This run uses the ASAP7 PDK with modified .lib files. The gates' delay, capacitance and power values were changed, so the results differ from those of the original ASAP7. The other PDK files (.lef, .gds, wire RC) are unchanged.

[src/rtl/stopwatch_pkg.sv]
// Shared types and constants for the stopwatch front end.
//
// Contents:
//   db_state_t    - debounce FSM state encoding (ZERO, WAIT1, ONE, WAIT0)
//   DB_TICKS_DEF  - production debounce length (20 ms at 100 MHz)
//   CNT_W_DEF     - production debounce counter width
//   DB_TICKS_SIM  - short debounce length used by simulation benches
//   db_level()    - debounced level carried by a given FSM state
package stopwatch_pkg;

  typedef enum logic [1:0] {
    ZERO  = 2'b00,  // stable low
    WAIT1 = 2'b01,  // saw a high, qualifying it
    ONE   = 2'b10,  // stable high
    WAIT0 = 2'b11   // saw a low, qualifying it
  } db_state_t;

  localparam int DB_TICKS_DEF = 2_000_000;
  localparam int CNT_W_DEF    = 21;
  localparam int DB_TICKS_SIM = 4;

  // The accepted level only changes once a WAIT state completes, so a
  // WAITx state still reports the level it is trying to leave.
  function automatic logic db_level(input db_state_t s);
    return (s == ONE) || (s == WAIT0);
  endfunction

endpackage

[src/rtl/debounce_fsm.sv]
// Synchroniser plus debounce state machine for one raw board input.
//
// Ports:
//   clk       - system clock
//   reset     - synchronous, active-high reset
//   din_raw   - asynchronous, bouncy raw input
//   db        - debounced level
//   rise      - one-cycle registered pulse when db goes 0 -> 1
//   fall      - one-cycle registered pulse when db goes 1 -> 0
//   dbg_state - current debounce state, for observation only
//
// Parameters:
//   DB_TICKS  - stable synchronised samples needed beyond the first one
//               before a new level is accepted (must be >= 2)
//   CNT_W     - counter width, 2**CNT_W must exceed DB_TICKS
//   RST_LEVEL - level assumed at reset (sync flops and FSM start there)
//
// A new level must be seen on DB_TICKS+1 consecutive synchronised samples:
// the first sample moves to WAITx and loads DB_TICKS-1, the remaining
// samples count the value down to zero and the last one accepts it. Any
// sample back at the old level returns to the stable state without a pulse.
module debounce_fsm
  import stopwatch_pkg::*;
#(
  parameter int   DB_TICKS  = DB_TICKS_DEF,
  parameter int   CNT_W     = CNT_W_DEF,
  parameter logic RST_LEVEL = 1'b0
) (
  input  logic      clk,
  input  logic      reset,
  input  logic      din_raw,
  output logic      db,
  output logic      rise,
  output logic      fall,
  output db_state_t dbg_state
);

  localparam logic [CNT_W-1:0] CNT_LOAD = CNT_W'(DB_TICKS - 1);
  localparam logic [CNT_W-1:0] CNT_DEC  = CNT_W'(1);
  localparam logic [CNT_W-1:0] CNT_ZERO = '0;

  logic [1:0]       sync_q;
  logic             s;
  db_state_t        state;
  db_state_t        state_nxt;
  logic [CNT_W-1:0] cnt;
  logic [CNT_W-1:0] cnt_nxt;
  logic             rise_nxt;
  logic             fall_nxt;

  // Second synchroniser flop is the only point the FSM looks at.
  assign s = sync_q[1];

  always_ff @(posedge clk) begin
    if (reset) begin
      sync_q <= {2{RST_LEVEL}};
      state  <= RST_LEVEL ? ONE : ZERO;
      cnt    <= CNT_ZERO;
      rise   <= 1'b0;
      fall   <= 1'b0;
    end else begin
      sync_q <= {sync_q[0], din_raw};
      state  <= state_nxt;
      cnt    <= cnt_nxt;
      rise   <= rise_nxt;
      fall   <= fall_nxt;
    end
  end

  always_comb begin
    state_nxt = state;
    cnt_nxt   = cnt;
    rise_nxt  = 1'b0;
    fall_nxt  = 1'b0;
    case (state)
      ZERO: begin
        if (s) begin
          state_nxt = WAIT1;
          cnt_nxt   = CNT_LOAD;
        end
      end
      WAIT1: begin
        if (!s) begin
          state_nxt = ZERO;
        end else if (cnt == CNT_ZERO) begin
          state_nxt = ONE;
          rise_nxt  = 1'b1;
        end else begin
          cnt_nxt = cnt - CNT_DEC;
        end
      end
      ONE: begin
        if (!s) begin
          state_nxt = WAIT0;
          cnt_nxt   = CNT_LOAD;
        end
      end
      WAIT0: begin
        if (s) begin
          state_nxt = ONE;
        end else if (cnt == CNT_ZERO) begin
          state_nxt = ZERO;
          fall_nxt  = 1'b1;
        end else begin
          cnt_nxt = cnt - CNT_DEC;
        end
      end
      default: begin
        state_nxt = ZERO;
        cnt_nxt   = CNT_ZERO;
      end
    endcase
  end

  assign db        = db_level(state);
  assign dbg_state = state;

endmodule

[src/rtl/stopwatch_input_ctrl.sv]
// Push-button / switch front end for the stopwatch counter.
//
// Ports:
//   clk        - system clock
//   reset      - synchronous, active-high reset
//   btn_go     - raw start/stop push-button
//   btn_clr    - raw clear push-button
//   sw_up      - raw direction switch (1 = count up)
//   go         - registered run level; toggles on each start/stop press
//   clr        - registered one-cycle clear pulse; also stops the watch
//   up         - registered direction; only follows the switch while stopped
//   up_pending - registered flag, high while the switch disagrees with up
//
// Handshake: none. All outputs are plain registered levels/pulses that the
// counter samples every cycle; there is no valid/ready flow control.
module stopwatch_input_ctrl
  import stopwatch_pkg::*;
#(
  parameter int DB_TICKS = DB_TICKS_DEF,
  parameter int CNT_W    = CNT_W_DEF
) (
  input  logic clk,
  input  logic reset,
  input  logic btn_go,
  input  logic btn_clr,
  input  logic sw_up,
  output logic go,
  output logic clr,
  output logic up,
  output logic up_pending
);

  logic      db_go, rise_go, fall_go;
  logic      db_clr, rise_clr, fall_clr;
  logic      db_up, rise_up, fall_up;
  db_state_t st_go, st_clr, st_up;
  logic      go_nxt;

  debounce_fsm #(
    .DB_TICKS (DB_TICKS),
    .CNT_W    (CNT_W),
    .RST_LEVEL(1'b0)
  ) u_db_go (
    .clk      (clk),
    .reset    (reset),
    .din_raw  (btn_go),
    .db       (db_go),
    .rise     (rise_go),
    .fall     (fall_go),
    .dbg_state(st_go)
  );

  debounce_fsm #(
    .DB_TICKS (DB_TICKS),
    .CNT_W    (CNT_W),
    .RST_LEVEL(1'b0)
  ) u_db_clr (
    .clk      (clk),
    .reset    (reset),
    .din_raw  (btn_clr),
    .db       (db_clr),
    .rise     (rise_clr),
    .fall     (fall_clr),
    .dbg_state(st_clr)
  );

  // The direction switch idles high, so its chain starts at 1 to avoid a
  // spurious down-then-up sequence straight after reset.
  debounce_fsm #(
    .DB_TICKS (DB_TICKS),
    .CNT_W    (CNT_W),
    .RST_LEVEL(1'b1)
  ) u_db_up (
    .clk      (clk),
    .reset    (reset),
    .din_raw  (sw_up),
    .db       (db_up),
    .rise     (rise_up),
    .fall     (fall_up),
    .dbg_state(st_up)
  );

  // Only the press edges of go/clr and the level of the switch matter here;
  // the remaining debounce outputs are kept visible on the hierarchy for
  // probing but deliberately go nowhere.
  logic unused_db;
  assign unused_db = ^{db_go, fall_go, db_clr, fall_clr, rise_up, fall_up,
                       st_go, st_clr, st_up};

  // Clear has priority: a simultaneous start/stop press is swallowed so a
  // clear always leaves the watch stopped.
  always_comb begin
    go_nxt = go;
    if (rise_clr) begin
      go_nxt = 1'b0;
    end else if (rise_go) begin
      go_nxt = ~go;
    end
  end

  always_ff @(posedge clk) begin
    if (reset) begin
      go         <= 1'b0;
      clr        <= 1'b0;
      up         <= 1'b1;
      up_pending <= 1'b0;
    end else begin
      go  <= go_nxt;
      clr <= rise_clr;
      // Keyed on the next run level so a held-off direction change lands on
      // the very edge the watch stops.
      if (!go_nxt) begin
        up <= db_up;
      end
      // Compared against the current up, so it drops one edge after up
      // catches up with the switch.
      up_pending <= (db_up != up);
    end
  end

endmodule

[config.mk]
export PLATFORM = asap7
export DESIGN_NAME = stopwatch_input_ctrl
export DESIGN_NICKNAME = d
export VERILOG_FILES = /design/src/rtl/stopwatch_pkg.sv /design/src/rtl/debounce_fsm.sv /design/src/rtl/stopwatch_input_ctrl.sv
export SDC_FILE = /design/constraint.sdc
export NUM_CORES = 1
export LEC_CHECK = 0
export ABC_AREA = 1
export BC_NLDM_LIB_FILES = /design/modified/asap7sc7p5t_AO_RVT_FF_nldm_211120.lib /design/modified/asap7sc7p5t_INVBUF_RVT_FF_nldm_220122.lib /design/modified/asap7sc7p5t_OA_RVT_FF_nldm_211120.lib /design/modified/asap7sc7p5t_SIMPLE_RVT_FF_nldm_211120.lib /design/modified/asap7sc7p5t_SEQ_RVT_FF_nldm_220123.lib
export BUFFER_PORTS_ARGS = -buffer_cell BUFx2_ASAP7_75t_R
export CAP_MARGIN = 40
export CORE_UTILIZATION = 64
export CORNER = BC
export DETAILED_ROUTE_END_ITERATION = 7
export GPL_ROUTABILITY_DRIVEN = 0
export PLACE_DENSITY = 0.83
export SYNTH_ARGS = -nofsm -noshare
export SYNTH_HDL_FRONTEND = slang
export SYNTH_HIERARCHICAL = 1
export SYNTH_MINIMUM_KEEP_SIZE = 0
export SYNTH_SLANG_ARGS = --single-unit
[constraint.sdc]
# times in ps, capacitances in fF
create_clock -name clk -period 305 [get_ports clk]
set_clock_uncertainty 10 [all_clocks]
set_input_delay 15.25 -clock clk [delete_from_list [all_inputs] [get_ports clk]]
set_output_delay 15.25 -clock clk [all_outputs]
set_load 5 [all_outputs]
[asap7_excerpts/config.mk]
# Excerpt of asap7/config.mk
# The design's config.mk overrides what is set with ?=.
export DONT_USE_CELLS          = *x1p*_ASAP7* *xp*_ASAP7*
export DONT_USE_CELLS          += SDF* ICG*
export IO_PLACER_H             ?= M4
export IO_PLACER_V             ?= M5
export MIN_ROUTING_LAYER       ?= M2
export MIN_CLK_ROUTING_LAYER   ?= M4
export MAX_ROUTING_LAYER       ?= M7
[asap7_excerpts/tech.lef]
# Excerpt of asap7/lef/asap7_tech_1x_201209.lef
LAYER M2
  TYPE ROUTING ;
  DIRECTION HORIZONTAL ;
  WIDTH 0.018 ;
  PITCH 0.045 0.036 ;
END M2
LAYER M3
  TYPE ROUTING ;
  DIRECTION VERTICAL ;
  PITCH 0.036 ;
  WIDTH 0.018 ;
END M3
LAYER M4
  TYPE ROUTING ;
  DIRECTION HORIZONTAL ;
  PITCH 0.048 ;
  WIDTH 0.024 ;
END M4
LAYER M5
  TYPE ROUTING ;
  DIRECTION VERTICAL ;
  PITCH 0.048 ;
  WIDTH 0.024 ;
END M5
LAYER M6
  TYPE ROUTING ;
  DIRECTION HORIZONTAL ;
  PITCH 0.064 ;
  WIDTH 0.032 ;
END M6
LAYER M7
  TYPE ROUTING ;
  DIRECTION VERTICAL ;
  PITCH 0.064 ;
  WIDTH 0.032 ;
  TYPE ROUTING ;
  DIRECTION VERTICAL ;
END M7
# Excerpt of asap7/lef/asap7sc7p5t_28_R_1x_220121a.lef
SITE asap7sc7p5t
  CLASS CORE ;
  SIZE 0.054 BY 0.270 ;
END asap7sc7p5t
[asap7_excerpts/setRC.tcl]
# Excerpt of asap7/setRC.tcl
# Resistance in kohm and capacitance in fF, per um of wire. Final timing uses extracted values instead.
set_layer_rc -layer M2 -resistance 4.62311E-02 -capacitance 1.84542E-01
set_layer_rc -layer M3 -resistance 3.63251E-02 -capacitance 1.53955E-01
set_layer_rc -layer M4 -resistance 2.03083E-02 -capacitance 1.89434E-01
set_layer_rc -layer M5 -resistance 1.93005E-02 -capacitance 1.71593E-01
set_layer_rc -layer M6 -resistance 1.18619E-02 -capacitance 1.76146E-01
set_layer_rc -layer M7 -resistance 1.25311E-02 -capacitance 1.47030E-01
set_wire_rc -signal -resistance 3.23151E-02 -capacitance 1.73323E-01
set_wire_rc -clock -resistance 5.13971E-02 -capacitance 1.44549E-01
[asap7_excerpts/modified/cells.lib]
/* Modified .lib (not the original ASAP7 values) */
/* Excerpt of the modified library that the flow read. It holds, for a selection of cell families,
   the type with the most total area after synthesis of run 1. Some cells of the worst setup path
   after layout of run 1 are included. Delay tables are given for some arcs of that path, cut to the
   rows and columns near its slews and loads. Further tables are examples, with their first few
   index points only. All files have the units and conditions of the first. Everything else is left
   out. */
/* /design/modified/asap7sc7p5t_AO_RVT_FF_nldm_211120.lib (modified) */
library (asap7sc7p5t_AO_RVT_FF_nldm_211120) {
  delay_model : table_lookup;
  capacitive_load_unit (1,ff);
  leakage_power_unit : "1pW";
  time_unit : "1ps";
  voltage_unit : "1V";
  nom_voltage : 0.77;
  lu_table_template (delay_template_7x7_x1) {
    variable_1 : input_net_transition;
    variable_2 : total_output_net_capacitance;
  }
  cell (AO21x1_ASAP7_75t_R) {
    area : 0.08748;
    leakage_power () {
      value : 140.246;
    }
    pin (Y) {
      direction : output;
      function : "(A1 * A2) + (B)";
      timing () {
        related_pin : "A1";
        timing_sense : positive_unate;
        timing_type : combinational;
        cell_rise (delay_template_7x7_x1) {
          index_1 ("5, 10");
          index_2 ("0.72, 1.44, 2.88");
          values ( \
            "15.0127, 17.7822, 22.7429", \
            "16.0817, 18.8557, 23.8098" \
          );
        }
      }
    }
    pin (A1) {
      direction : input;
      capacitance : 0.694409;
      rise_capacitance : 0.694409;
      fall_capacitance : 0.684989;
    }
    pin (A2) {
      direction : input;
      capacitance : 0.710274;
      rise_capacitance : 0.710274;
      fall_capacitance : 0.710081;
    }
    pin (B) {
      direction : input;
      capacitance : 0.710599;
      rise_capacitance : 0.702036;
      fall_capacitance : 0.710599;
    }
  }
}
/* /design/modified/asap7sc7p5t_INVBUF_RVT_FF_nldm_220122.lib (modified) */
library (asap7sc7p5t_INVBUF_RVT_FF_nldm_211120) {
  lu_table_template (delay_template_7x7_x1) {
    variable_1 : input_net_transition;
    variable_2 : total_output_net_capacitance;
  }
  cell (BUFx3_ASAP7_75t_R) {
    area : 0.08748;
    pin (Y) {
      direction : output;
      function : "A";
      timing () {
        related_pin : "A";
        timing_sense : positive_unate;
        timing_type : combinational;
        cell_fall (delay_template_7x7_x1) {
          index_1 ("40, 80");
          index_2 ("11.52, 23.04");
          values ( \
            "38.6696, 50.0767", \
            "47.2715, 58.7664" \
          );
        }
      }
    }
    pin (A) {
      direction : input;
      capacitance : 0.651902;
      rise_capacitance : 0.651764;
      fall_capacitance : 0.651902;
    }
  }
  cell (BUFx6f_ASAP7_75t_R) {
    area : 0.1458;
    leakage_power () {
      value : 302.679;
    }
    pin (Y) {
      direction : output;
      function : "A";
    }
    pin (A) {
      direction : input;
      capacitance : 1.25317;
      rise_capacitance : 1.25317;
      fall_capacitance : 1.24984;
    }
  }
  cell (INVx1_ASAP7_75t_R) {
    area : 0.04374;
    leakage_power () {
      value : 46.6412;
    }
    pin (Y) {
      direction : output;
      function : "!A";
    }
    pin (A) {
      direction : input;
      capacitance : 0.74525;
      rise_capacitance : 0.745209;
      fall_capacitance : 0.74525;
    }
  }
  cell (INVx2_ASAP7_75t_R) {
    area : 0.05832;
    pin (Y) {
      direction : output;
      function : "!A";
      timing () {
        related_pin : "A";
        timing_sense : negative_unate;
        timing_type : combinational;
        cell_rise (delay_template_7x7_x1) {
          index_1 ("10, 20, 40, 80");
          index_2 ("1.44, 2.88");
          values ( \
            "5.02196, 6.82342", \
            "6.60716, 9.01032", \
            "8.7824, 11.9609", \
            "11.794, 16.1314" \
          );
        }
      }
    }
    pin (A) {
      direction : input;
      capacitance : 1.43929;
      rise_capacitance : 1.43824;
      fall_capacitance : 1.43929;
    }
  }
}
/* /design/modified/asap7sc7p5t_OA_RVT_FF_nldm_211120.lib (modified) */
library (asap7sc7p5t_OA_RVT_FF_nldm_211120) {
  lu_table_template (delay_template_7x7_x1) {
    variable_1 : input_net_transition;
    variable_2 : total_output_net_capacitance;
  }
  power_lut_template (power_template_7x7_x1) {
    variable_1 : input_transition_time;
    variable_2 : total_output_net_capacitance;
  }
  cell (OAI21x1_ASAP7_75t_R) {
    area : 0.11664;
    leakage_power () {
      value : 187.728;
    }
    pin (Y) {
      direction : output;
      function : "(!A1 * !A2) + (!B)";
      timing () {
        related_pin : "A2";
        timing_sense : negative_unate;
        timing_type : combinational;
        cell_fall (delay_template_7x7_x1) {
          index_1 ("20, 40");
          index_2 ("11.52, 23.04");
          values ( \
            "25.2823, 44.1106", \
            "28.6621, 47.4426" \
          );
        }
      }
      internal_power () {
        related_pin : "B";
        when : "(!A1 * A2)";
        rise_power (power_template_7x7_x1) {
          index_1 ("5, 10");
          index_2 ("0.72, 1.44");
          values ( \
            "0.291415, 0.29705", \
            "0.284664, 0.288064" \
          );
        }
      }
    }
    pin (A1) {
      direction : input;
      capacitance : 1.2516;
      rise_capacitance : 1.2516;
      fall_capacitance : 1.23717;
    }
    pin (A2) {
      direction : input;
      capacitance : 1.08971;
      rise_capacitance : 1.08839;
      fall_capacitance : 1.08971;
    }
    pin (B) {
      direction : input;
      capacitance : 1.39268;
      rise_capacitance : 1.39205;
      fall_capacitance : 1.39268;
    }
  }
}
/* /design/modified/asap7sc7p5t_SIMPLE_RVT_FF_nldm_211120.lib (modified) */
library (asap7sc7p5t_SIMPLE_RVT_FF_nldm_250407) {
  lu_table_template (delay_template_7x7) {
    variable_1 : input_net_transition;
    variable_2 : total_output_net_capacitance;
  }
  power_lut_template (power_template_7x7) {
    variable_1 : input_transition_time;
    variable_2 : total_output_net_capacitance;
  }
  cell (AND2x2_ASAP7_75t_R) {
    area : 0.08748;
    cell_leakage_power : 100.528;
    leakage_power () {
      value : 100.528;
    }
    pin (Y) {
      direction : output;
      function : "(A * B)";
      timing () {
        related_pin : "A";
        timing_sense : positive_unate;
        timing_type : combinational;
        cell_rise (delay_template_7x7) {
          index_1 ("5, 10");
          index_2 ("1.44, 2.88");
          values ( \
            "14.953, 17.5134", \
            "15.9511, 18.509" \
          );
        }
      }
    }
    pin (A) {
      direction : input;
      capacitance : 0.571182;
      rise_capacitance : 0.571182;
      fall_capacitance : 0.559778;
    }
    pin (B) {
      direction : input;
      capacitance : 0.582781;
      rise_capacitance : 0.5819;
      fall_capacitance : 0.582781;
    }
  }
  cell (NAND2x1_ASAP7_75t_R) {
    area : 0.08748;
    cell_leakage_power : 81.0553;
    leakage_power () {
      value : 81.0553;
    }
    pin (Y) {
      direction : output;
      function : "(!A) + (!B)";
      internal_power () {
        related_pin : "B";
        rise_power (power_template_7x7) {
          index_1 ("5, 10, 20");
          index_2 ("0.72, 1.44");
          values ( \
            "0.194244, 0.212372", \
            "0.177162, 0.19289", \
            "0.171123, 0.180532" \
          );
        }
      }
    }
    pin (A) {
      direction : input;
      capacitance : 1.0574;
      rise_capacitance : 1.0574;
      fall_capacitance : 1.0244;
    }
    pin (B) {
      direction : input;
      capacitance : 1.05894;
      rise_capacitance : 1.05736;
      fall_capacitance : 1.05894;
    }
  }
  cell (NAND2x2_ASAP7_75t_R) {
    area : 0.1458;
    pin (Y) {
      direction : output;
      function : "(!A) + (!B)";
      timing () {
        related_pin : "B";
        timing_sense : negative_unate;
        timing_type : combinational;
        cell_rise (delay_template_7x7) {
          index_1 ("20, 40");
          index_2 ("2.88, 5.76");
          values ( \
            "13.3537, 17.9405", \
            "17.6161, 23.6367" \
          );
        }
      }
    }
    pin (A) {
      direction : input;
      capacitance : 2.05711;
      rise_capacitance : 2.05711;
      fall_capacitance : 1.99547;
    }
    pin (B) {
      direction : input;
      capacitance : 2.17732;
      rise_capacitance : 2.17359;
      fall_capacitance : 2.17732;
    }
  }
  cell (NOR2x1_ASAP7_75t_R) {
    area : 0.08748;
    cell_leakage_power : 61.4697;
    leakage_power () {
      value : 61.4697;
    }
    pin (Y) {
      direction : output;
      function : "(!A * !B)";
    }
    pin (A) {
      direction : input;
      capacitance : 1.05676;
      rise_capacitance : 1.02117;
      fall_capacitance : 1.05676;
    }
    pin (B) {
      direction : input;
      capacitance : 1.07106;
      rise_capacitance : 1.07106;
      fall_capacitance : 1.06916;
    }
  }
  cell (NOR2x2_ASAP7_75t_R) {
    area : 0.1458;
    pin (Y) {
      direction : output;
      function : "(!A * !B)";
      timing () {
        related_pin : "A";
        timing_sense : negative_unate;
        timing_type : combinational;
        cell_fall (delay_template_7x7) {
          index_1 ("20, 40");
          index_2 ("1.44, 2.88, 5.76, 11.52");
          values ( \
            "10.7156, 13.02, 16.8879, 23.7455", \
            "13.7775, 16.8085, 21.8272, 29.9906" \
          );
        }
      }
    }
    pin (A) {
      direction : input;
      capacitance : 2.04506;
      rise_capacitance : 1.97762;
      fall_capacitance : 2.04506;
    }
    pin (B) {
      direction : input;
      capacitance : 2.15978;
      rise_capacitance : 2.15978;
      fall_capacitance : 2.15569;
    }
  }
  cell (OR2x2_ASAP7_75t_R) {
    area : 0.08748;
    cell_leakage_power : 229.618;
    leakage_power () {
      value : 229.618;
    }
    pin (Y) {
      direction : output;
      function : "(A) + (B)";
      timing () {
        related_pin : "A";
        timing_sense : positive_unate;
        timing_type : combinational;
        cell_rise (delay_template_7x7) {
          index_1 ("5, 10, 20");
          index_2 ("1.44, 2.88");
          values ( \
            "13.8552, 16.1398", \
            "15.3691, 17.6478", \
            "18.2223, 20.5009" \
          );
        }
      }
    }
    pin (A) {
      direction : input;
      capacitance : 0.556895;
      rise_capacitance : 0.544666;
      fall_capacitance : 0.556895;
    }
    pin (B) {
      direction : input;
      capacitance : 0.554881;
      rise_capacitance : 0.554881;
      fall_capacitance : 0.554327;
    }
  }
  cell (XOR2x2_ASAP7_75t_R) {
    area : 0.16038;
    cell_leakage_power : 280.742;
    leakage_power () {
      value : 280.742;
    }
    pin (Y) {
      direction : output;
      function : "(A * !B) + (!A * B)";
      timing () {
        related_pin : "A";
        timing_sense : non_unate;
        timing_type : combinational;
        cell_rise (delay_template_7x7) {
          index_1 ("5, 10, 20");
          index_2 ("1.44, 2.88");
          values ( \
            "18.0726, 20.0952", \
            "19.2206, 21.2465", \
            "21.2171, 23.2447" \
          );
        }
      }
    }
    pin (A) {
      direction : input;
      capacitance : 1.00578;
      rise_capacitance : 0.927906;
      fall_capacitance : 1.00578;
    }
    pin (B) {
      direction : input;
      capacitance : 1.09256;
      rise_capacitance : 1.09256;
      fall_capacitance : 1.08595;
    }
  }
}
/* /design/modified/asap7sc7p5t_SEQ_RVT_FF_nldm_220123.lib (modified) */
library (asap7sc7p5t_SEQ_RVT_FF_nldm_220123) {
  lu_table_template (delay_template_7x7) {
    variable_1 : input_net_transition;
    variable_2 : total_output_net_capacitance;
  }
  power_lut_template (passive_power_template_7x1) {
    variable_1 : input_transition_time;
  }
  cell (DFFHQNx1_ASAP7_75t_R) {
    area : 0.2916;
    leakage_power () {
      value : 277.284;
    }
    pin (QN) {
      direction : output;
      function : "IQN";
      timing () {
        related_pin : "CLK";
        timing_sense : non_unate;
        timing_type : rising_edge;
        cell_fall (delay_template_7x7) {
          index_1 ("20, 40");
          index_2 ("5.76, 11.52");
          values ( \
            "47.0134, 59.7356", \
            "50.3844, 63.0976" \
          );
        }
      }
    }
    pin (CLK) {
      direction : input;
      capacitance : 0.480249;
      rise_capacitance : 0.476053;
      fall_capacitance : 0.480249;
      internal_power () {
        when : "(!D * !QN)";
        fall_power (passive_power_template_7x1) {
          index_1 ("5, 10, 20");
          values ( \
            "0.445262, 0.441668, 0.438469" \
          );
        }
      }
    }
    pin (D) {
      direction : input;
      capacitance : 0.571642;
      rise_capacitance : 0.571642;
      fall_capacitance : 0.569716;
    }
    ff (IQN,IQNN) {
      clocked_on : "CLK";
      next_state : "!D";
    }
  }
}
The following results are with the modified .lib, not the original.
Cells and area after synthesis of run 1, for the excerpt's cell types

Instances and area:

| library cell                  | number | total area (sq um) |
|---|---|---|
| DFFHQNx1                      | 85     | 24.786 |
| OAI21x1                       | 95     | 11.081 |
| NAND2x1                       | 121    | 10.585 |
| NOR2x1                        | 116    | 10.148 |
| INVx1                         | 178    | 7.786 |
| XOR2x2                        | 33     | 5.293 |
| INVx2                         | 32     | 1.866 |
| NAND2x2                       | 12     | 1.750 |
| NOR2x2                        | 8      | 1.166 |
| BUFx6f                        | 7      | 1.021 |
| AND2x2                        | 11     | 0.962 |
| AO21x1                        | 9      | 0.787 |
| BUFx3                         | 4      | 0.350 |
| OR2x2                         | 3      | 0.262 |
| types not in the excerpt (17) | 62     | 8.121 |
| all cells                     | 776    | 85.964 |

Cell delays on the worst setup path of the routed design of run 1

Loads are pin plus wire capacitance. Wire resistance can move a delay away from a plain table lookup.

Path kind: register to register
Launch clock arrival: 60.2 ps

Arc by arc:

| library cell | timing arc | transitions  | input wire delay (ps) | slew at the input (ps) | fanout | output load (fF) | arc delay (ps) |
|---|---|---|---|---|---|---|---|
| DFFHQNx1     | CLK -> QN  | rise -> fall | 0.0                   | 22.9                   | 5      | 5.87             | 47.6 |
| NAND2x2      | A -> Y     | fall -> rise | 0.3                   | 34.2                   | 2      | 3.35             | 19.4 |
| NOR2x2       | A -> Y     | rise -> fall | 0.2                   | 21.6                   | 3      | 3.97             | 14.7 |
| NAND2x2      | A -> Y     | fall -> rise | 0.4                   | 17.2                   | 6      | 7.62             | 20.5 |
| NOR2x2       | A -> Y     | rise -> fall | 1.3                   | 30.8                   | 5      | 6.44             | 20.1 |
| NAND2x2      | B -> Y     | fall -> rise | 0.9                   | 25.6                   | 5      | 5.13             | 18.3 |
| OAI21x1      | A2 -> Y    | rise -> fall | 0.2                   | 23.9                   | 12     | 15.09            | 30.8 |
| BUFx3        | A -> Y     | fall -> fall | 2.5                   | 64.0                   | 10     | 11.81            | 43.3 |
| NOR2x1       | B -> Y     | fall -> rise | 2.1                   | 32.0                   | 1      | 1.29             | 13.1 |
| OAI21x1      | A1 -> Y    | rise -> fall | 0.1                   | 16.8                   | 1      | 1.47             | 7.5 |
| INVx2        | A -> Y     | fall -> rise | 0.1                   | 20.3                   | 1      | 0.62             | 5.3 |

Data arrival time: 308.7 ps
Data required time: 349.5 ps
Setup slack: 40.9 ps

The following results are with the modified .lib, not the original.
==> metrics.csv, run 1 <==
metric,value,unit
outcome,finished clean,
Synth-to-Final Area Change,5.100,%
die area,180.6,µm²
crit start category,flip-flop,
Die W,13.44,µm
WS Path Type,flip-flop to flip-flop,
number of CTS-inserted buffers,9,
worst hold path class,input port to flip-flop,
hold path startpoint,btn_clr,
worst vdd ir,3.782,mV
Ys Warns,35,
Crit path max-delay family,simple AND/OR/NAND/NOR gates,
setup_tns,0,ps
DRC viols,0,
via count,5091,
largest net degree at the start of global routing,16,
most frequent cells in the layout,"INVx1 (173), NAND2x1 (121), NOR2x1 (115)",
row count,42,
first-pass GRT wire length,2049,µm
clock root buffer master,BUFx4,
path depth of the worst reg2reg path,10,
CP arrival,309,ps
Port Buffers,8,
final period utilization,86.60,%
Synth Net Count,764,
H-tree levels,3,
TritonCTS clock tree,done,
CP Capture Type,flip-flop,
"most used cell, CP",NAND2x2,
final core occ,68.12,%
Fill cells,667,
min cycle time layout,264.1,ps
PD cells,10460,mW/mm²
final wirelength,1181,µm
Initial Util,64.82,%
number of antenna diodes,0,
static leakage,90.33,nW
Buf/Inv on CP,2,
CP Max Fanout,12,
DRT antenna net count,0,
cell chain of the critical path,NAND2x2 -> NOR2x2 -> NAND2x2 -> NOR2x2 -> NAND2x2 -> OAI21x1 -> BUFx3 -> NOR2x1 -> OAI21x1 -> INVx2,
RR Endpoint,u_db_go/cnt[1]$_SDFFE_PP0P_,
Hold Path Sink,u_db_clr/sync_q[0]$_SDFF_PP0_,
CP peak stage delay,48,ps
Final Instance Area,88.02,µm²
Final nets,782,
RSZ-0062 raised after global routing,no,
max_cap viols,0,
clock tree buffer depth,2,
setup violators final,0,
placeable core region,129.2,µm²
Total Routing Usage GR,8.557,%
vias in the first global route,4989,
"commonest non-fill, non-tap cell in the layout",INVx1,
clk sink count,81,
Slew Limit Headroom,65.96,%
wire per inst,1.364,µm
hold depth,5,
Critical Path RT,350,ps
Slew Limit Fails,0,
R2R Setup Slk,41,ps
DP HPWL,891.1,µm
First-pass DRT Iterations,2,
DIE HEIGHT,13.44,µm
worst slew pin tran,108.9,ps
PostCTS Resize Cnt,0,
Worst-path clk slew,23,ps
DP Area,84.84,µm²
ratio of cells with drive above 1 in the final layout,20.20,%
clock latency on the worst-skew pair,61,ps
Congestion Overflow GR,0,
# IOs,9,
Fin. Hold Viols,0,
routed vias/inst,5.879,
Mean Syn Cell Area,0.1103,µm²
CP max stage cell,DFFHQNx1,
Synth Instances,759,
initial drt markers,52,
final hold slack,4.663,ps
RR Startpoint,u_db_go/cnt[0]$_SDFFE_PP0P_,
Post-Syn Area,83.75,µm²
Critical Path Stages,10,
fmax,3786,MHz
where the power goes:
group          switching, W  total (W)  leakage (nW)  internal (W)
Combinational      0.000213   0.000332          63.9      0.000119
Sequential        0.0000211   0.000279          24.1      0.000258
Clock              0.000147   0.000309          2.26      0.000163
Total              0.000381   0.000921          90.3      0.000540
layer usage:
metal | global-route usage, % | routed length, µm | vias up
M5 | 2.158 | 18 | 0
M1 | - | - | 2236
M4 | 2.152 | 48 | 18
M3 | 18.48 | 615 | 128
M6 | 0 | 0 | 0
M7 | 0 | 0 | -
M2 | 18.56 | 498 | 2709
what timing repair did:
| action | 4_1_cts | 5_1_grt |
|---|---|---|
| hold buffers | 13 | 0 |
| endpoints found under the setup margin | 0 | 0 |
| hold endpoints to repair | 16 | 0 |
| setup buffers | 0 | 0 |
tightest hold or removal path, stage by stage:
cell and delay (ps):
BUFx2 13, BUFx2 15, BUFx2 16, AND2x2 13, BUFx2 15
per-stage QoR:
step	total power (W)	worst slack, ps	std cells
CTS	0.0009241	44.29	866
floorplan	0.0005988	81.52	759
finish	0.0009206	40.87	866
global placement	0.0006124	45.93	837
global route	0.0009518	34.62	866
detailed placement	0.0006168	41.66	837
sequential cells by signal, indices dropped and copies added, names as in the netlist, 2 cells and up:
register / flops
u_db_go/sync_q: 2
u_db_up/dbg_state: 2
u_db_up/cnt: 21
u_db_go/cnt: 21
u_db_clr/sync_q: 2
u_db_up/sync_q: 2
u_db_clr/cnt: 21
u_db_go/dbg_state: 2
u_db_clr/dbg_state: 2
worst max path at each step:
stage,from,slack [ps],to
5_1_grt,u_db_go/cnt[0]$_SDFFE_PP0P_,35,u_db_go/cnt[1]$_SDFFE_PP0P_
3_3_place_gp,u_db_go/cnt[0]$_SDFFE_PP0P_,46,u_db_go/cnt[1]$_SDFFE_PP0P_
6_report,u_db_go/cnt[0]$_SDFFE_PP0P_,41,u_db_go/cnt[1]$_SDFFE_PP0P_
4_1_cts,u_db_go/cnt[0]$_SDFFE_PP0P_,44,u_db_go/cnt[1]$_SDFFE_PP0P_
3_5_place_dp,u_db_go/cnt[0]$_SDFFE_PP0P_,42,u_db_go/cnt[0]$_SDFFE_PP0P_
2_1_floorplan,u_db_up/cnt[0]$_SDFFE_PP0P_,82,u_db_up/cnt[13]$_SDFFE_PP0P_
layout make-up:
type / instances / area, µm² / share of cell area (%)
Clock buffer: 13 / 1.997 / 2.269
Clock inverter: 3 / 0.2333 / 0.2650
Sequential cell: 81 / 23.62 / 26.83
Tap cell: 84 / 2.449 / 2.783
Inverter: 206 / 9.506 / 10.80
Multi-Input combinational cell: 449 / 47.60 / 54.08
Timing Repair Buffer: 30 / 2.610 / 2.965
Power figures use the tool's default switching activity.
==> inputs of run 2 (changes only) <==
clock period = 250 ps   (was 305 ps; I/O delays follow)
The following results are with the modified .lib, not the original.
==> run 2 against run 1 <==
Critical endpoint is now u_db_go/cnt[13]$_SDFFE_PP0P_. Worst setup slack got worse by 28 ps. Cell area increased by 0.88%. Sequential power increased by 22%. Via count increased by 3.9%. Combinational power increased by 25%. Die area unchanged.
==> metrics.csv, run 2 (synthesis results as in run 1) <==
metric,value,unit,change
outcome,finished clean,,
routed vias/inst,6.031,,+2.6%
Fin. Hold Viols,0,,unchanged
vias in the first global route,5259,,+5.4%
fmax,4215,MHz,+11%
most frequent cells in the layout,"INVx1 (173), NAND2x1 (121), NOR2x1 (115)",,
initial drt markers,68,,+31%
First-pass DRT Iterations,3,,+1
Congestion Overflow GR,0,,unchanged
clock tree buffer depth,2,,unchanged
Worst-path clk slew,24,ps,about the same
DP Area,85.75,µm²,+1.1%
clk sink count,81,,unchanged
worst slew pin tran,108.9,ps,-0.05843 ps
clock root buffer master,BUFx4,,
Finished Layout Cells,877,,+1.3%
"commonest non-fill, non-tap cell in the layout",INVx1,,
number of CTS-inserted buffers,9,,unchanged
Setup Buffers After CTS,0,,unchanged
setup_tns,0,ps,unchanged
dpl ws,13.45,ps,-28.21 ps
CP Capture Type,flip-flop,,
DRC viols,0,,unchanged
WS Path Type,flip-flop to flip-flop,,
Final Instance Area,88.79,µm²,+0.88%
Critical Path RT,295,ps,-55 ps
worst hold path class,input port to flip-flop,,
Synth-to-Final Area Change,6.023,%,
first-pass GRT wire length,2173,µm,+6.1%
Slew Limit Fails,0,,unchanged
worst vdd ir,4.797,mV,+27%
Total Routing Usage GR,9.071,%,+0.51 points
Slew Limit Headroom,65.98,%,about the same
wire per inst,1.414,µm,+3.7%
number of antenna diodes,0,,unchanged
row count,42,,unchanged
biggest regs,"u_db_clr/cnt x21, u_db_go/cnt x21, u_db_up/cnt x21",,
static leakage,91.53,nW,+1.3%
final period utilization,94.90,%,+8.3 points
H-tree levels,3,,unchanged
crit start category,flip-flop,,
Design Power,0.001099,W,+19%
RSZ-0062 raised after global routing,no,,
clock latency on the worst-skew pair,62,ps,about the same
PD cells,12370,mW/mm²,+18%
DIE HEIGHT,13.44,µm,unchanged
die area,180.6,µm²,unchanged
CP arrival,282,ps,-27 ps
ratio of cells with drive above 1 in the final layout,21.31,%,+1.1 points
Die W,13.44,µm,unchanged
Final nets,793,,+1.4%
largest net degree at the start of global routing,24,,+8
min cycle time layout,237.2,ps,-26.89 ps
DP HPWL,944.6,µm,+6.0%
Initial Util,64.82,%,unchanged
Port Buffers,8,,unchanged
setup violators final,0,,unchanged
DP Cell Count,846,,+1.1%
TritonCTS clock tree,done,,
# IOs,9,,unchanged
max_cap viols,0,,unchanged
CP Max Fanout,10,,-2
via count,5289,,+3.9%
DRT antenna net count,0,,unchanged
final wirelength,1240,µm,+5.0%
placeable core region,129.2,µm²,unchanged
Final WS setup,12.76,ps,-28.11 ps
-- run 2: final timing paths --
kind | startpoint | end | slack (ps) | cells after the start
setup / recovery | u_db_go/cnt[0]$_SDFFE_PP0P_ | u_db_go/cnt[13]$_SDFFE_PP0P_ | 13 | 10
hold / removal | reset | u_db_clr/sync_q[1]$_SDFF_PP0_ | 3 | 4
setup reg to reg | u_db_go/cnt[0]$_SDFFE_PP0P_ | u_db_go/cnt[13]$_SDFFE_PP0P_ | 13 | 10
hold reg to reg | u_db_up/sync_q[0]$_SDFF_PP1_ | u_db_up/sync_q[1]$_SDFF_PP1_ | 18 | 1
-- run 2: through the flow --
stage               util (%)  hold WS, ps
finish                 68.72        3.407
global route           68.72        1.233
CTS                    68.66       0.7380
detailed placement     66.36        17.99
global placement       66.36        17.51
floorplan                  -     -0.01535
-- run 2: routing by layer --
layer	vias to the layer above	track usage [%]	wire length (µm)
M4	14	2.197	70
M6	0	0	0
M5	0	2.019	14
M1	2258	-	-
M7	-	0	0
M2	2867	19.40	485
M3	150	20.07	669
-- run 2: what timing repair did --
| item | CTS | global route |
|---|---|---|
| endpoints found under the hold margin | 26 | 1 |
| hold buffers | 14 | 1 |
| gates resized for setup | 0 | 0 |
-- run 2: cell type report --
type | count | area [µm²]
Clock buffer | 12 | 1.633
Clock inverter | 4 | 0.3208
Fill cell | 669 | 40.42
Inverter | 206 | 9.506
Multi-Input combinational cell | 449 | 47.60
Sequential cell | 81 | 23.62
Tap cell | 84 | 2.449
Timing Repair Buffer | 41 | 3.660
-- run 2: power breakdown --
part           switching (W)  internal [W]  leakage [nW]
Clock               0.000179      0.000162          1.93
Sequential         0.0000254      0.000315          24.1
Combinational       0.000264      0.000153          65.5
-- run 2: worst max-delay path, cell delays in order, from the launching register on --
cell	delay, ps
DFFHQNx1	48
NAND2x2	20
NOR2x2	15
NAND2x2	21
NOR2x2	20
NAND2x2	18
OAI21x1	13
BUFx3	33
NOR2x1	13
OAI21x1	8
INVx2	5
==> inputs of run 3 (changes only) <==
CELL_PAD_IN_SITES_DETAIL_PLACEMENT = 1   (was unset)
CELL_PAD_IN_SITES_GLOBAL_PLACEMENT = 1   (was unset)
CORE_UTILIZATION = 50   (was 64)
PLACE_DENSITY = unset   (was 0.83)
PLACE_DENSITY_LB_ADDON = 0.1   (was unset)
The following results are with the modified .lib, not the original.
==> run 3 against run 2 <==
Combinational power is essentially flat. Critical path type unchanged. Register-to-register slack better by 3 ps. Critical endpoint is now u_db_up/cnt[9]$_SDFFE_PP0P_. Clock power is 17% lower. Sequential share of layout area grew 0.092 points. Utilization decreased by 15 points. Count of clock-buffer cells in the layout unchanged. Global-route usage decreased by 1.1 points. Cell count grew 1.0%. Die area is 24% higher. Cell area is 0.34% lower. Fmax is 1.1% higher.
==> metrics.csv, run 3 (synthesis results as in run 1) <==
metric,value,unit,change
RSZ-0062 raised after global routing,no,,
# IOs,9,,unchanged
Fin. Hold Viols,0,,unchanged
Slew Limit Headroom,65.12,%,-0.86 points
H-tree levels,3,,unchanged
Port Buffers,8,,unchanged
most frequent cells in the layout,"INVx1 (173), NAND2x1 (121), NOR2x1 (115)",,
row count,47,,+12%
max_cap viols,0,,unchanged
die area,223.2,µm²,+24%
PostCTS Resize Cnt,0,,unchanged
Worst-path clk slew,23,ps,about the same
Congestion Overflow GR,0,,unchanged
Final Instance Area,88.49,µm²,-0.34%
final wirelength,1353,µm,+9.1%
Synth-to-Final Area Change,5.657,%,
Slew Limit Fails,0,,unchanged
Design Power,0.001041,W,-5.2%
Fill cells,1254,,+87%
WS Path Type,flip-flop to flip-flop,,
Total Routing Usage GR,7.934,%,-1.1 points
Setup Buffers After CTS,0,,unchanged
clk sink count,81,,unchanged
PD cells,11770,mW/mm²,-4.9%
static leakage,90.58,nW,-1.0%
outcome,finished clean,,
DP Cell Count,857,,+1.3%
worst vdd ir,3.328,mV,-31%
path depth of the worst reg2reg path,11,,+1
final period utilization,93.90,%,-1.0 points
CP Capture Type,flip-flop,,
fmax,4260,MHz,+1.1%
initial drt markers,86,,+26%
CP Max Fanout,15,,+5
min cycle time layout,234.7,ps,-2.505 ps
Gate power share,39.9,%,+2.0 points
clock root buffer master,BUFx4,,
number of antenna diodes,0,,unchanged
via count,5206,,-1.6%
first-pass GRT wire length,2364,µm,+8.8%
worst hold path class,input port to flip-flop,,
Critical Path RT,300,ps,+5 ps
dpl ws,15.17,ps,+1.712 ps
Multi-input gate area,47.60,µm²,unchanged
largest net degree at the start of global routing,16,,-33%
busiest metal layer after global routing,M2,,
worst slew pin tran,111.6,ps,+2.750 ps
setup violators final,0,,unchanged
CP peak stage delay,43,ps,-5 ps
DRC viols,0,,unchanged
grt M4 use,1.544,%,-0.65 points
clock tree buffer depth,2,,unchanged
"commonest non-fill, non-tap cell in the layout",INVx1,,
Finished Layout Cells,886,,+1.0%
setup_tns,0,ps,unchanged
biggest regs,"u_db_clr/cnt x21, u_db_go/cnt x21, u_db_up/cnt x21",,
DP HPWL,1057,µm,+12%
Clock Power Share,27.4,%,-3.7 points
CP max stage cell,DFFHQNx1,,
placeable core region,163.8,µm²,+27%
Final nets,792,,-0.13%
clock latency on the worst-skew pair,60,ps,-2 ps
crit start category,flip-flop,,
DRT antenna net count,0,,unchanged
Die W,14.94,µm,+11%
Initial Util,51.14,%,-14 points
CP arrival,284,ps,+2 ps
vias in the first global route,5411,,+2.9%
wire per inst,1.527,µm,+8.0%
CTS Hold Bufs,13,,-1
TritonCTS clock tree,done,,
P_sw,0.0004621,W,-1.4%
switching share of total power,44.37,%,+1.7 points
DIE HEIGHT,14.94,µm,+11%
routed vias/inst,5.876,,-2.6%
hold depth,5,,+1
M2 usage,17.65,%,-1.8 points
Final WS setup,15.26,ps,+2.505 ps
"most used cell, CP",NAND2x1,,
Sequential Power Share,32.7,%,+1.7 points
ratio of cells with drive above 1 in the final layout,21.21,%,-0.099 points
GR Util M3,17.00,%,-3.1 points
First-pass DRT Iterations,4,,+1
DP Area,86.01,µm²,+0.31%
cell chain of the critical path,NAND2x1 -> NOR2x1 -> NAND2x1 -> NOR2x2 -> NAND2x2 -> OAI21x1 -> BUFx3 -> NAND2x1 -> INVx1 -> OAI21x1 -> INVx1,,
number of CTS-inserted buffers,9,,unchanged
internal power,0.0005792,W,-8.1%
Reg area,23.62,µm²,unchanged
[run 3: cell types whose count changed in the layout (fill, tap and decap cells not counted)]
cell	change
INVx4	+1
BUFx3	+3
INVx5	-2
BUFx6f	-2
BUFx4f	+2
INVx2	-2
INVx3	+3
BUFx16f	-2
BUFx2	-2
[run 3: per-stage QoR]
stage,util [%],hold slack (ps)
floorplan,-,-0.01535
global placement,52.51,18.44
detailed placement,52.51,19.24
CTS,54.03,0.3022
global route,54.03,1.047
finish,54.03,3.136
[run 3: power by group through the flow]
stage               Clock (W)  Sequential (W)  Combinational (W)
floorplan                   0        0.000348           0.000383
CTS                  0.000291        0.000341           0.000420
detailed placement          0        0.000353           0.000414
global route         0.000309        0.000343           0.000437
finish               0.000285        0.000341           0.000416
global placement            0        0.000353           0.000407
[run 3: critical path, delay by kind of cell (launching register included)]
kind,cells,cell delay [ps]
DFF,1,43
buffers and inverters,3,52
AOI/OAI and AO/OA,2,20
and+or+nand+nor,6,104
[run 3: path summary, 6_finish.rpt]
kind                                 start                             to  slack, ps
max            u_db_up/cnt[8]$_SDFFE_PP0P_    u_db_up/cnt[9]$_SDFFE_PP0P_         15
min                                 btn_go   u_db_go/sync_q[0]$_SDFF_PP0_          3
min reg2reg  u_db_clr/sync_q[0]$_SDFF_PP0_  u_db_clr/sync_q[1]$_SDFF_PP0_         19
max reg2reg    u_db_up/cnt[8]$_SDFFE_PP0P_    u_db_up/cnt[9]$_SDFFE_PP0P_         15
[run 3: layout make-up]
class	instances	share of cell area, %
clock buffers	12	1.384
clock inverters	4	0.3460
inverters	206	10.74
multi-input cells	449	53.80
flip-flops and latches	81	26.69
well taps	94	3.098
repair buffers	40	3.938
[run 3: per-layer routing]
metal / routed length, µm / share of wire [%]
M4: 36 / 2.7
M3: 703 / 52
M7: 0 / 0
M5: 20 / 1.5
M2: 592 / 44
M6: 0 / 0
